$ cat config.mk
export PLATFORM = asap7
export DESIGN_NAME = led_step_ctrl
export DESIGN_NICKNAME = d
export VERILOG_FILES = /design/src/rtl/led_step_ctrl_pkg.sv /design/src/rtl/led_step_ctrl_key_debounce.sv /design/src/rtl/led_step_ctrl.sv
export SDC_FILE = /design/constraint.sdc
export NUM_CORES = 1
export LEC_CHECK = 0
export ABC_CLOCK_PERIOD_IN_PS = 970
export BUFFER_PORTS_ARGS = -buffer_cell BUFx4_ASAP7_75t_R
export CAP_MARGIN = 30
export CORE_ASPECT_RATIO = 0.6
export CORE_UTILIZATION = 30
export CORNER = TC
export DETAILED_ROUTE_END_ITERATION = 10
export HOLD_SLACK_MARGIN = 10.0
export PLACE_DENSITY_LB_ADDON = 0.2
export SLEW_MARGIN = 5
export SYNTH_ARGS = -nofsm -noshare
export SYNTH_HDL_FRONTEND = slang
export SYNTH_SLANG_ARGS = --single-unit
$ cat constraint.sdc
# times in ps, capacitances in fF
create_clock -name clk -period 970 [get_ports clk]
set_input_delay 0 -clock clk [delete_from_list [all_inputs] [get_ports clk]]
set_output_delay 0 -clock clk [all_outputs]
set_load 10 [all_outputs]
$ cat src/rtl/led_step_ctrl_pkg.sv
// Shared definitions for the LED step controller: direction encodings,
// field widths, key indices and the position update helper.
package led_step_ctrl_pkg;

  localparam logic DIR_UP       = 1'b0;
  localparam logic DIR_DN       = 1'b1;
  localparam int   SPEED_W      = 2;
  localparam int   POS_W        = 3;
  localparam logic KEY_RELEASED = 1'b1;

  // Key lanes, one debouncer each
  localparam int NUM_KEYS = 3;
  localparam int KEY_SPD  = 0;
  localparam int KEY_DIR  = 1;
  localparam int KEY_PAU  = 2;

  // Next LED position; modular wrap in both directions
  function automatic logic [POS_W-1:0] pos_next(input logic [POS_W-1:0] pos,
                                                input logic             d);
    return (d == DIR_DN) ? pos - 1'b1 : pos + 1'b1;
  endfunction

endpackage

$ cat src/rtl/led_step_ctrl_key_debounce.sv
// One push-key lane: 2-flop synchronizer, stability counter and a
// one-cycle press pulse on the debounced released->pressed transition.
module key_debounce
  import led_step_ctrl_pkg::*;
#(
  parameter int DEB_CYC = 240000
) (
  input  logic clk,
  input  logic rst,
  input  logic key_n,
  output logic press,
  output logic level
);

  localparam int             CW      = (DEB_CYC > 2) ? $clog2(DEB_CYC) : 1;
  localparam logic [CW-1:0]  CNT_MAX = CW'(DEB_CYC - 1);

  logic          sync1_q, sync2_q;
  logic          stable_q, stable_d;
  logic          press_q, press_d;
  logic [CW-1:0] cnt_q, cnt_d;

  // Stability counter: any agreement with the stable state restarts it
  always_comb begin
    stable_d = stable_q;
    cnt_d    = '0;
    if (sync2_q != stable_q) begin
      if (cnt_q == CNT_MAX) stable_d = ~stable_q;
      else                  cnt_d    = cnt_q + 1'b1;
    end
    press_d = (stable_q == KEY_RELEASED) && (stable_d != KEY_RELEASED);
  end

  // Synchronizer, debounce state and registered press pulse
  always_ff @(posedge clk or negedge rst) begin
    if (!rst) begin
      sync1_q  <= KEY_RELEASED;
      sync2_q  <= KEY_RELEASED;
      stable_q <= KEY_RELEASED;
      cnt_q    <= '0;
      press_q  <= 1'b0;
    end else begin
      sync1_q  <= key_n;
      sync2_q  <= sync1_q;
      stable_q <= stable_d;
      cnt_q    <= cnt_d;
      press_q  <= press_d;
    end
  end

  assign press = press_q;
  assign level = stable_q;

endmodule

$ cat src/rtl/led_step_ctrl.sv
// Single-clock step controller for the LED flasher: debounced speed,
// direction and pause keys steer a period counter that advances the
// 3-bit decoder position sw with a one-cycle step pulse.
module led_step_ctrl
  import led_step_ctrl_pkg::*;
#(
  parameter int WIDTH    = 32,
  parameter int STEP_CYC = 12000000,
  parameter int DEB_CYC  = 240000
) (
  input  logic               clk,
  input  logic               rst,
  input  logic               key_speed,
  input  logic               key_dir,
  input  logic               key_pause,
  output logic [POS_W-1:0]   sw,
  output logic               step,
  output logic [SPEED_W-1:0] speed,
  output logic               dir,
  output logic               running
);

  localparam logic [WIDTH-1:0] STEP_W = WIDTH'(STEP_CYC);

  logic [NUM_KEYS-1:0] keys_n, press, level, ev;

  assign keys_n = {key_pause, key_dir, key_speed};

  for (genvar k = 0; k < NUM_KEYS; k++) begin : g_key
    key_debounce #(.DEB_CYC(DEB_CYC)) u_deb (
      .clk   (clk),
      .rst   (rst),
      .key_n (keys_n[k]),
      .press (press[k]),
      .level (level[k])
    );
  end

  // The pulse is emitted while the debounced level already reads pressed;
  // tying the two keeps an event meaningful only for a held key.
  assign ev = press & ~level;

  logic [WIDTH-1:0]   tc_q, tc_d;
  logic [POS_W-1:0]   sw_q, sw_d;
  logic [SPEED_W-1:0] speed_q, speed_d;
  logic               dir_q, dir_d;
  logic               running_q, running_d;
  logic               step_q, step_d;
  logic [WIDTH-1:0]   period;
  logic               term;

  assign period = STEP_W >> speed_q;
  assign term   = running_q && (tc_q == period - 1'b1);

  // Next-state: terminal count steps with the current dir unless this
  // same edge pauses; key events all land together and may restart tc.
  always_comb begin
    tc_d      = running_q ? tc_q + 1'b1 : '0;
    sw_d      = sw_q;
    speed_d   = speed_q;
    dir_d     = dir_q;
    running_d = running_q;
    step_d    = 1'b0;
    if (term) begin
      tc_d = '0;
      if (!ev[KEY_PAU]) begin
        step_d = 1'b1;
        sw_d   = pos_next(sw_q, dir_q);
      end
    end
    if (ev[KEY_SPD]) begin
      speed_d = speed_q + 1'b1;
      tc_d    = '0;
    end
    if (ev[KEY_DIR]) dir_d = ~dir_q;
    if (ev[KEY_PAU]) begin
      running_d = ~running_q;
      tc_d      = '0;
    end
  end

  // Control and output registers
  always_ff @(posedge clk or negedge rst) begin
    if (!rst) begin
      tc_q      <= '0;
      sw_q      <= '0;
      speed_q   <= '0;
      dir_q     <= DIR_UP;
      running_q <= 1'b1;
      step_q    <= 1'b0;
    end else begin
      tc_q      <= tc_d;
      sw_q      <= sw_d;
      speed_q   <= speed_d;
      dir_q     <= dir_d;
      running_q <= running_d;
      step_q    <= step_d;
    end
  end

  assign sw      = sw_q;
  assign step    = step_q;
  assign speed   = speed_q;
  assign dir     = dir_q;
  assign running = running_q;

endmodule

* Word-level counts from Yosys, hierarchy flattened *
Index checks and enable logic that the tools add are counted.

storage, ports and cells
  flip-flop bits (word level) = 106
  input port bits = 5
  output and inout bits = 8
  word-level logic and storage cells = 72

operators by class
  add/sub/neg operators = 8
  eq/ne operators = 7
  shifts and indexed selects = 1
  mux-type cells = 19
  bitwise operators = 11
  reductions and logical operators = 5

operators with widths
  cell                   number
  $mux 32                4
  $mux 18                6
  $add 18x1->18 const B  3
  $eq 18x18->1 const B   3
  $add 32x1->32 const B  1
  $eq 32x32->1           1
  $shr 24x2->32 const A  1
  $sub 32x1->32 const B  1
  $not 1->1              9
  $mux 1                 8
  $logic_and 1x1->1      4
  $add 3x1->3 const B    1
  $and 3x3->3            1
  $mux 3                 1
  $ne 1x1->1             3
  $not 3->3              1
  $sub 3x1->3 const B    1
  $add 2x1->2 const B    1
  $reduce_and 2->1       1

* Longest topological paths before layout *
Gate-level depths: netlist of run 1.

  depth in word-level cells = 7
  mapped depth = 10
  depth with buffers taken out = 6

* Hierarchy *
Synthesis of run 1 repeated with hierarchy kept, for this count alone.

second synthesis, totals
  cells, all modules = 520
  area total of the unflattened synthesis = 81.517 um2

by module, submodules not included
  module         instances  cells each  area an instance (um2)  seq. area each (um2)
  key_debounce   3          95          15.513                  8.340
  led_step_ctrl  1          235         34.977                  15.163

* Worst setup path after synthesis of run 1 *
OpenSTA, ideal clock, no wires.

  path kind = register to register
  from = register tc_q[0]
  to = register tc_q[31]
  setup time = 18.5 ps
  arrival time = 355.7 ps
  required time = 951.5 ps
  setup slack = 595.7 ps
  cell stages (with the launch flop) = 9
  buffers on the path = 2
  period minus slack after synthesis = 374.3 ps
  path through = DFFASRHQNx1 -> OR5x1 -> BUFx6f -> OR4x1 -> OR3x1 -> BUFx6f -> OR4x1 -> XOR2x2 -> AND2x4

on the way
  longest elaborated chain between the ends = 5
  elaborated cells between the ends (all ways) = 7

RTL lines
  what                                                  RTL line                                  text
  start, declared                                       led_step_ctrl.sv:43                       logic [WIDTH-1:0] tc_q, tc_d;
  start signal, assigned                                led_step_ctrl.sv:92                       tc_q <= tc_d;
  $add 32x1->32 / $eq 32x32->1 (equally long branches)  led_step_ctrl.sv:58, led_step_ctrl.sv:53
  $mux 32 / $logic_and 1x1->1 (equally long branches)   led_step_ctrl.sv:58, led_step_ctrl.sv:53
  $mux 32 (*)                                           led_step_ctrl.sv:64                       if (term) begin
  $mux 32 (*)                                           led_step_ctrl.sv:71                       if (ev[KEY_SPD]) begin
  $mux 32 (*)                                           led_step_ctrl.sv:76                       if (ev[KEY_PAU]) begin
  named net tc_d[31]                                    led_step_ctrl.sv:43

Mark *: on every way through the listed nets, which the timed path passes. The rest lies on a longest branch.
A chain may end at the register's enable or synchronous reset.

* Worst setup path after layout of run 1 *
Same ends and word-level chain as after synthesis.

==> results.py, run 1 <==
metrics = {
    "outcome": {
        "status": "completed",
    },
    "power_and_ir_drop": {
        "vdd_drop_max_v": 0.000664,
        "power_density_mw_per_mm2": 1860,
        "p_leak_nw": 61.7,
    },
    "layout": {
        "drive_gt1_frac": 0.216,
        "area_growth_pct": 14.5,
        "nets": 644,
        "insertedDiodeCount": 0,
    },
    "worst_setup_path": {
        "endpoint_kind": "flip-flop",
        "crit_chain": "OR5x1, OR4x1, OR3x1, OR4x1, XOR2x2, AND2x4",
        "cpLargestDelayFamily": "simple AND/OR/NAND/NOR gates",
        "slowest_stage": "OR5x1",
        "worstPathRequired_ps": 1025,
        "path_max_fanout": 11,
        "worstSetupStartpointType": "flip-flop",
        "slowest_delay_ps": 81,
        "critical_path_class": "reg -> reg",
        "worst-path-buf-inv": 0,
        "crit_path_frequent_cell": "OR4x1",
        "worstPathArrival_ps": 476,
    },
    "job": {
        "maxCapViolations": 0,
    },
    "timing": {
        "worst_pin_slew_ps": 190,
        "finalSetupViolCount": 0,
        "setup_ws_ps": 549,
        "hold_viol_final": 0,
        "fin_setup_tns_ps": 0,
        "min_period_ps": 421,
        "fmax_mhz": 2370,
        "finalCritPeriodShare": 0.434,
        "final_max_slew_viol_count": 0,
        "clock_skew_ps": 4.81,
        "max_slew_margin": 0.407,
        "rsz0062_at_grt": "false",
    },
    "cts": {
        "clk_pin_slew_ps": 31,
        "htreeDepth": 3,
        "cts_tree": "built",
        "cts.sinks": 106,
        "cts_resized": 0,
        "post-cts-setup-buffers": 0,
        "hold_buffers": 18,
        "cts_buffer_depth": 2,
        "clock-root-buffer": "BUFx4",
        "clk-insertion-delay-late_ps": 70,
        "cts_buffers": 9,
    },
    "placed_design": {
        "globalplace.congestion": 0.540,
        "dp_worst_setup_slack_ps": 557,
        "hpwl_um": 958,
        "port_buffers": 12,
    },
    "global_route": {
        "grt_pass1_wl_mm": 2.23,
        "gr-usage-all-layers": 0.0527,
        "grt_max_degree": 66,
        "grt-ovfl-total": 0,
        "grt_pass1_vias": 4461,
    },
    "hold_path": {
        "min_path_type": "in -> reg",
    },
    "floorplan": {
        "fp-row-count": 46,
        "die_width_um": 22.8,
        "die_area_um2": 331,
        "core_um2": 258,
        "io_pins": 13,
        "die_y_um": 14.5,
        "start_util": 0.303,
    },
    "logic_synthesis": {
        "seq_area_frac_synth": 0.514,
        "yosysWarnings": 1,
        "synth_area_um2": 78.2,
        "synthCells": 505,
        "netlist-cell-type-count": 35,
        "synth_area_per_cell_um2": 0.155,
        "ys_ff_latch": 106,
    },
    "route": {
        "m4_length_um": 107,
        "wl_m2_um": 669,
        "dr.pass1.iters": 3,
        "dr_wl_m3_um": 587,
        "vias": 5069,
        "avgViaCountPerCell": 6.89,
        "drc": 0,
        "wl_per_cell_um": 1.88,
        "drt_iter0_markers": 107,
        "ant_nets": 0,
        "routed_wl_mm": 1.38,
    },
}
## metal layers
layer | up-vias | global-route usage | share of wire
M7 | - | 0 | 0
M6 | 0 | 0 | 0
M5 | 0 | 0.0102 | 0.013
M4 | 22 | 0.0262 | 0.077
M3 | 165 | 0.0864 | 0.42
M2 | 2974 | 0.137 | 0.48
M1 | 1908 | - | -
## power breakdown
| group | total (mW) | internal [mW] | switching [mW] |
|---|---|---|---|
| Combinational | 0.0118 | 0.00402 | 0.00772 |
| Clock | 0.0796 | 0.0344 | 0.0452 |
| Sequential | 0.0749 | 0.0735 | 0.00143 |
| Total | 0.166 | 0.112 | 0.0544 |
## worst reg2reg max path: cells and delay by family (launching register included)
family | cells | stage delay (ps)
AND/OR/NAND/NOR | 5 | 289
flip-flops | 1 | 79
XOR/XNOR | 1 | 38
## registers in the layout (all words and copies together), names as in the netlist
| register | flops |
|---|---|
| tc_q | 32 |
| dir | 1 |
| speed | 2 |
| g_key.u_deb.level | 3 |
| sw | 3 |
| running | 1 |
| g_key.u_deb.cnt_q | 54 |
| step | 1 |
| g_key.u_deb.sync1_q | 3 |
| g_key.u_deb.press | 3 |
| g_key.u_deb.sync2_q | 3 |
## Yosys cell counts, drive strengths merged
cell type | n | area, µm²
DFFASRHQN | 106 | 40.2
AND3 | 74 | 6.47
NAND2 | 64 | 5.60
OR3 | 36 | 3.15
INV | 34 | 1.52
OR2 | 26 | 2.27
AND2 | 22 | 2.10
OAI21 | 18 | 2.10
BUF | 16 | 1.33
OR5 | 16 | 1.87
XOR2 | 16 | 2.57
OR4 | 13 | 1.33
XNOR2 | 10 | 1.62
NOR2 | 8 | 0.700
OA21 | 7 | 0.714
AND4 | 6 | 0.612
AO21 | 6 | 0.525
AND5 | 5 | 0.583
OA211 | 5 | 0.583
AOI21 | 3 | 0.350
NAND3 | 3 | 0.481
AO221 | 2 | 0.292
AOI22 | 2 | 0.292
AO22 | 1 | 0.131
AO31 | 1 | 0.233
AO32 | 1 | 0.117
NOR3 | 1 | 0.160
OA22 | 1 | 0.146
OAI22 | 1 | 0.146
TIEHI | 1 | 0.0437
## through the flow
| stage | area [µm²] | hold WS (ps) | power [mW] | util | instances |
|---|---|---|---|---|---|
| finish | 89.6 | 17.8 | 0.166 | 0.347 | 736 |
| global route | 89.6 | 10.7 | 0.173 | 0.347 | 736 |
| CTS | 89.0 | 12.4 | 0.168 | 0.345 | 733 |
| detailed placement | 85.5 | 12.6 | 0.0874 | 0.331 | 699 |
| global placement | 85.5 | 12.6 | 0.0873 | 0.331 | 699 |
| floorplan | 82.8 | -26.7 | 0.0838 | - | 610 |
## kinds of logic (layout without fill, tap and decap cells)
logic type,after synthesis,count (layout),share of synthesized area
AO/OA/AOI/OAI,48,48,0.0720
XOR/XNOR,26,26,0.0535
buffers and inverters,50,84,0.0364
flip-flops,106,106,0.514
other,1,106,0.000559
AND/OR/NAND/NOR,274,274,0.324
## layout make-up
class	instances	area [µm²]
Clock buffer	13	1.68
Clock inverter	3	0.525
Fill cell	1177	169
Inverter	34	1.52
Multi-Input combinational cell	348	35.1
Sequential cell	106	40.2
Tap cell	92	2.68
Tie cell	106	4.64
Timing Repair Buffer	34	3.21
## cells in the final DEF (no fill, tap or decap), types with 7 or more instances in the layout
cell	Yosys	final
TIEHIx1	1	106
AND3x1	74	74
OR2x2	26	26
NOR2x1	8	8
XNOR2x2	9	9
OAI21x1	18	18
DFFASRHQNx1	106	106
OA21x2	7	7
BUFx4	0	21
AND2x2	19	19
XOR2x2	16	16
INVx1	32	32
NAND2x1	64	64
OR5x1	16	16
BUFx2	13	20
OR4x1	13	13
OR3x1	36	36
## worst paths after layout
kind                                   startpoint                      to  cells past startpoint  slack (ps)
max in group asynchronous                     rst  g_key[2].u_deb.sync2_q                      6         835
min in group asynchronous                     rst                 tc_q[8]                      6          19
min                                     key_speed  g_key[0].u_deb.sync1_q                      6          18
max                                       tc_q[0]                tc_q[31]                      6         549
max reg2reg                               tc_q[0]                tc_q[31]                      6         549
min reg2reg                g_key[1].u_deb.sync1_q  g_key[1].u_deb.sync2_q                      1          44
Power figures use the tool's default switching activity.
==> inputs of run 2 (changes only) <==
--- a/config.mk
+++ b/config.mk
@@ -5,7 +5,7 @@
 export SDC_FILE = /design/constraint.sdc
 export NUM_CORES = 1
 export LEC_CHECK = 0
-export ABC_CLOCK_PERIOD_IN_PS = 970
+export ABC_CLOCK_PERIOD_IN_PS = 400
 export BUFFER_PORTS_ARGS = -buffer_cell BUFx4_ASAP7_75t_R
 export CAP_MARGIN = 30
 export CORE_ASPECT_RATIO = 0.6
==> constraint.sdc (replaced) <==
# times in ps, capacitances in fF
create_clock -name clk -period 400 [get_ports clk]
set_input_delay 0 -clock clk [delete_from_list [all_inputs] [get_ports clk]]
set_output_delay 0 -clock clk [all_outputs]
set_load 10 [all_outputs]
==> results.py, run 2 (synthesis results as in run 1) <==
metrics = {
    "global_route": {
        "gr-usage-all-layers": 0.0543,
        "grt-ovfl-total": 0,
        "grt_pass1_vias": 4526,
        "grt_max_degree": 72,
        "grt_pass1_wl_mm": 2.30,
    },
    "layout": {
        "layout_common_cells": "DFFASRHQNx1 (106), TIEHIx1 (106), AND3x1 (74)",
        "nets": 664,
        "fill_cells": 1167,
        "multi_input_area_um2": 35.1,
        "drive_gt1_frac": 0.239,
        "seqCellArea_um2": 40.2,
        "insertedDiodeCount": 0,
        "area_growth_pct": 16.0,
        "reg_top3": "g_key.u_deb.cnt_q: 54 flops, tc_q: 32 flops",
        "top_register": "g_key.u_deb.cnt_q",
        "largest_reg_flops": 54,
        "utilization": 0.351,
    },
    "power_and_ir_drop": {
        "p_seq_frac": 0.481,
        "power.switching_uw": 137,
        "p_comb_frac": 0.077,
        "p_int_uw": 241,
        "switching_share": 0.362,
        "vdd_drop_max_v": 0.00214,
        "p_leak_nw": 64.5,
        "clkPwrFrac": 0.443,
        "power_density_mw_per_mm2": 4160,
    },
    "job": {
        "maxCapViolations": 0,
    },
    "cts": {
        "cts_buffer_depth": 2,
        "cts_buffers": 9,
        "clk-insertion-delay-late_ps": 71,
        "cts_tree": "built",
        "htreeDepth": 3,
        "cts.sinks": 106,
        "clock-root-buffer": "BUFx4",
        "clk_pin_slew_ps": 31,
    },
    "worst_setup_path": {
        "endpoint_kind": "flip-flop",
        "path_max_fanout": 7,
        "worstSetupStartpointType": "flip-flop",
        "r2r_start": "g_key[0].u_deb.cnt_q[0]",
        "critical_path_class": "reg -> reg",
        "ff2ff_setup_slack_ps": 25,
        "startpoint": "g_key[0].u_deb.cnt_q[0]",
        "worstPathArrival_ps": 428,
        "worstPathRequired_ps": 454,
    },
    "route": {
        "vias": 5021,
        "routed_wl_mm": 1.43,
        "drc": 0,
        "ant_nets": 0,
        "avgViaCountPerCell": 6.64,
        "dr.pass1.iters": 3,
        "wl_per_cell_um": 1.88,
        "drt_iter0_markers": 106,
    },
    "placed_design": {
        "port_buffers": 12,
        "hpwl_um": 995,
        "globalplace.congestion": 0.536,
    },
    "floorplan": {
        "die_y_um": 14.5,
        "die_area_um2": 331,
        "io_pins": 13,
        "core_um2": 258,
        "fp-row-count": 46,
        "die_width_um": 22.8,
        "start_util": 0.303,
    },
    "timing": {
        "min_period_ps": 375,
        "hold_viol_final": 0,
        "rsz0062_at_grt": "false",
        "fin_setup_tns_ps": 0,
        "final_max_slew_viol_count": 0,
        "fmax_mhz": 2670,
        "max_slew_margin": 0.609,
        "worst_pin_slew_ps": 125,
        "finalSetupViolCount": 0,
        "finalCritPeriodShare": 0.936,
        "clock_skew_ps": 6.15,
    },
    "hold_path": {
        "hold_start": "key_speed",
        "min_path_type": "in -> reg",
    },
    "outcome": {
        "status": "completed",
    },
}
==> run 2: changes by cell type in the layout (fill, tap and decap cells not counted), sizes merged <==
cell / previous run / this run
BUF: 47 / 64
INV: 36 / 39
==> run 2: repair_timing <==
item | CTS | global route
setup endpoints to repair | 0 | 0
setup buffers | 0 | 0
endpoints found under the hold margin | 83 | 1
hold buffers | 22 | 1
==> run 2: final cells by class <==
class / count / share of cell area
clock buffers: 10 / 0.0109
repair buffers: 54 / 0.0521
tie cells: 106 / 0.0511
well taps: 92 / 0.0296
clock inverters: 6 / 0.00916
flip-flops and latches: 106 / 0.443
multi-input cells: 348 / 0.387
inverters: 34 / 0.0167
==> run 2: through the flow <==
stage	worst slack (ps)	hold slack (ps)	cells	area (µm²)	power, mW
2_1_floorplan	25.7	-26.7	610	82.8	0.203
6_report	25.5	17.3	756	90.7	0.377
3_5_place_dp	30.6	12.6	717	87.1	0.212
4_1_cts	24.9	11.7	755	90.6	0.383
5_1_grt	15.0	10.4	756	90.7	0.395
3_3_place_gp	34.7	12.6	717	87.1	0.212
==> run 2: worst paths after layout <==
path | to | depth (start not counted)
min in group asynchronous | tc_q[0] | 7
hold / removal | g_key[0].u_deb.sync1_q | 6
setup reg to reg | g_key[0].u_deb.cnt_q[17] | 6
setup / recovery | g_key[0].u_deb.cnt_q[17] | 6
max in group asynchronous | g_key[0].u_deb.sync1_q | 7
hold reg to reg | g_key[2].u_deb.sync2_q | 1
==> run 2: critical path, cell delays in order (launching register included) <==
cell and delay, ps:
DFFASRHQNx1 79, OR5x1 67, OR5x1 72, OR5x1 65, OR3x1 40, XNOR2x1 14
AND2x2 21
==> run 2: metal layers <==
layer,track usage,routed length [µm],share of wire,vias up
M1,-,-,-,1948
M2,0.146,706,0.50,2897
M3,0.0891,614,0.43,153
M4,0.0203,84,0.059,23
M5,0.0130,20,0.014,0
M6,0,0,0,0
M7,0,0,0,-
==> run 2: power groups by stage <==
stage / registers (mW) / logic [mW] / clock network, mW
2_1_floorplan: 0.188 / 0.0156 / 0
3_3_place_gp: 0.188 / 0.0243 / 0
3_5_place_dp: 0.188 / 0.0245 / 0
4_1_cts: 0.181 / 0.0288 / 0.173
5_1_grt: 0.181 / 0.0314 / 0.182
6_report: 0.181 / 0.0289 / 0.167
==> inputs of run 3 (changes only) <==
--- a/config.mk
+++ b/config.mk
@@ -5,7 +5,7 @@
 export SDC_FILE = /design/constraint.sdc
 export NUM_CORES = 1
 export LEC_CHECK = 0
-export ABC_CLOCK_PERIOD_IN_PS = 400
+export ABC_CLOCK_PERIOD_IN_PS = 350
 export BUFFER_PORTS_ARGS = -buffer_cell BUFx4_ASAP7_75t_R
 export CAP_MARGIN = 30
 export CORE_ASPECT_RATIO = 0.6
@@ -13,7 +13,7 @@
 export CORNER = TC
 export DETAILED_ROUTE_END_ITERATION = 10
 export HOLD_SLACK_MARGIN = 10.0
-export PLACE_DENSITY_LB_ADDON = 0.2
+export PLACE_DENSITY = 0.56
 export SLEW_MARGIN = 5
 export SYNTH_ARGS = -nofsm -noshare
 export SYNTH_HDL_FRONTEND = slang
==> constraint.sdc (replaced) <==
# times in ps, capacitances in fF
create_clock -name clk -period 350 [get_ports clk]
set_input_delay 0 -clock clk [delete_from_list [all_inputs] [get_ports clk]]
set_output_delay 0 -clock clk [all_outputs]
set_load 10 [all_outputs]
==> results.py, run 3 (synthesis results as in run 1) <==
metrics = {
    "outcome": {
        "status": "completed",
    },
    "placed_design": {
        "dp_worst_setup_slack_ps": 9.44,
        "port_buffers": 12,
        "globalplace.congestion": 0.531,
        "hpwl_um": 995,
        "dp_cells": 745,
    },
    "layout": {
        "drive_gt1_frac": 0.270,
        "largest_reg_flops": 54,
        "insertedDiodeCount": 0,
        "nets": 690,
        "top_register": "g_key.u_deb.cnt_q",
        "area_growth_pct": 19.3,
        "layout_common_cells": "DFFASRHQNx1 (106), TIEHIx1 (106), AND3x1 (74)",
        "reg_top3": "g_key.u_deb.cnt_q: 54 flops, tc_q: 32 flops",
        "fill_cells": 1196,
        "layoutNonFillerInstCount": 782,
    },
    "worst_setup_path": {
        "worstPathArrival_ps": 396,
        "slowest_delay_ps": 66,
        "worstPathRequired_ps": 402,
        "worstSetupStartpointType": "flip-flop",
        "critical_path_class": "reg -> reg",
        "crit_path_frequent_cell": "OR4x1",
        "endpoint_kind": "flip-flop",
        "slowest_stage": "DFFASRHQNx1",
        "crit_chain": "OR5x1, OR4x1, OR3x2, OR4x1, XOR2x2, AND2x4",
        "path_max_fanout": 8,
    },
    "timing": {
        "min_period_ps": 344,
        "finalSetupViolCount": 0,
        "fmax_mhz": 2910,
        "finalCritPeriodShare": 0.983,
        "final_max_slew_viol_count": 0,
        "rsz0062_at_grt": "false",
        "setup_ws_ps": 6.05,
        "clock_skew_ps": 5.39,
        "max_slew_margin": 0.672,
        "whs_ps": 11.1,
        "worst_pin_slew_ps": 105,
        "hold_viol_final": 0,
    },
    "floorplan": {
        "start_util": 0.303,
        "io_pins": 13,
        "die_y_um": 14.5,
        "core_um2": 258,
        "die_width_um": 22.8,
        "fp-row-count": 46,
        "die_area_um2": 331,
    },
    "power_and_ir_drop": {
        "power_density_mw_per_mm2": 4800,
        "p_leak_nw": 70.3,
        "vdd_drop_max_v": 0.00184,
    },
    "route": {
        "vias": 5298,
        "wl_per_cell_um": 1.79,
        "m4_length_um": 85,
        "dr.pass1.iters": 3,
        "dr_wl_m3_um": 663,
        "avgViaCountPerCell": 6.77,
        "wl_m2_um": 630,
        "ant_nets": 0,
        "drc": 0,
        "drt_iter0_markers": 88,
        "routed_wl_mm": 1.40,
        "top_layer_used": "M5",
    },
    "global_route": {
        "grt-ovfl-total": 0,
        "grt_pass1_wl_mm": 2.30,
        "grt_max_degree": 69,
        "gr-usage-all-layers": 0.0522,
        "grt_pass1_vias": 4877,
    },
    "cts": {
        "clock-root-buffer": "BUFx4",
        "htreeDepth": 3,
        "clk-insertion-delay-late_ps": 69,
        "cts_buffers": 9,
        "clk_pin_slew_ps": 32,
        "cts_buffer_depth": 2,
        "cts.sinks": 106,
        "cts_tree": "built",
        "post-cts-setup-buffers": 0,
    },
    "hold_path": {
        "min_path_type": "in -> async",
    },
    "job": {
        "maxCapViolations": 0,
    },
}
run 3: cell count changes in the layout (fill, tap and decap cells not counted), sizes merged:
cell | previous run | this run
BUF | 64 | 91
INV | 39 | 38
run 3: metrics by stage:
stage | power (mW) | area [µm²] | utilization | setup TNS [ps]
after CTS | 0.452 | 93.3 | 0.361 | 0
after global placement | 0.245 | 89.6 | 0.347 | 0
after detailed placement | 0.245 | 89.6 | 0.347 | 0
after global routing | 0.465 | 93.3 | 0.361 | 0
after floorplan | 0.232 | 82.8 | - | -90.0
final | 0.448 | 93.3 | 0.361 | 0
run 3: timing repair:
item                                    4_1_cts  5_1_grt
endpoints found under the setup margin        0        4
endpoints found under the hold margin        81        0
hold buffers                                 21        0
run 3: metal layers:
metal  vias up  track usage
M5           0      0.00942
M7           -            0
M3         226        0.101
M4          24       0.0139
M6           0            0
M2        3048        0.130
M1        2000            -
run 3: worst max-delay path, delay by kind of cell, from the launching register on:
family           cells  cell delay (ps)
AND/OR/NAND/NOR      5              221
flip-flops           1               66
XOR/XNOR             1               37
run 3: report_power, final:
group          switching, mW  total, mW  internal [mW]
logic                 0.0238     0.0367         0.0128
clock network          0.127      0.205         0.0780
registers            0.00228      0.206          0.203
run 3: cell type report:
cell class | instances | area (µm²) | share of cell area
tie | 106 | 4.64 | 0.0497
clock buffer | 11 | 1.30 | 0.0139
sequential | 106 | 40.2 | 0.431
timing repair buffer | 80 | 7.03 | 0.0753
multi-input combinational | 348 | 35.2 | 0.377
tap | 92 | 2.68 | 0.0288
inverter | 34 | 1.53 | 0.0164
clock inverter | 5 | 0.758 | 0.00813
run 3: worst paths after layout:
kind                                        start                        to  slack (ps)  cells after the start
max in group asynchronous                     rst                   running         277                      6
min reg2reg                g_key[0].u_deb.sync1_q    g_key[0].u_deb.sync2_q          45                      1
min                                           rst  g_key[2].u_deb.cnt_q[11]          11                      6
max reg2reg                               tc_q[4]                  tc_q[31]           6                      6
min in group clk                        key_speed    g_key[0].u_deb.sync1_q          18                      6
max                                       tc_q[4]                  tc_q[31]           6                      6
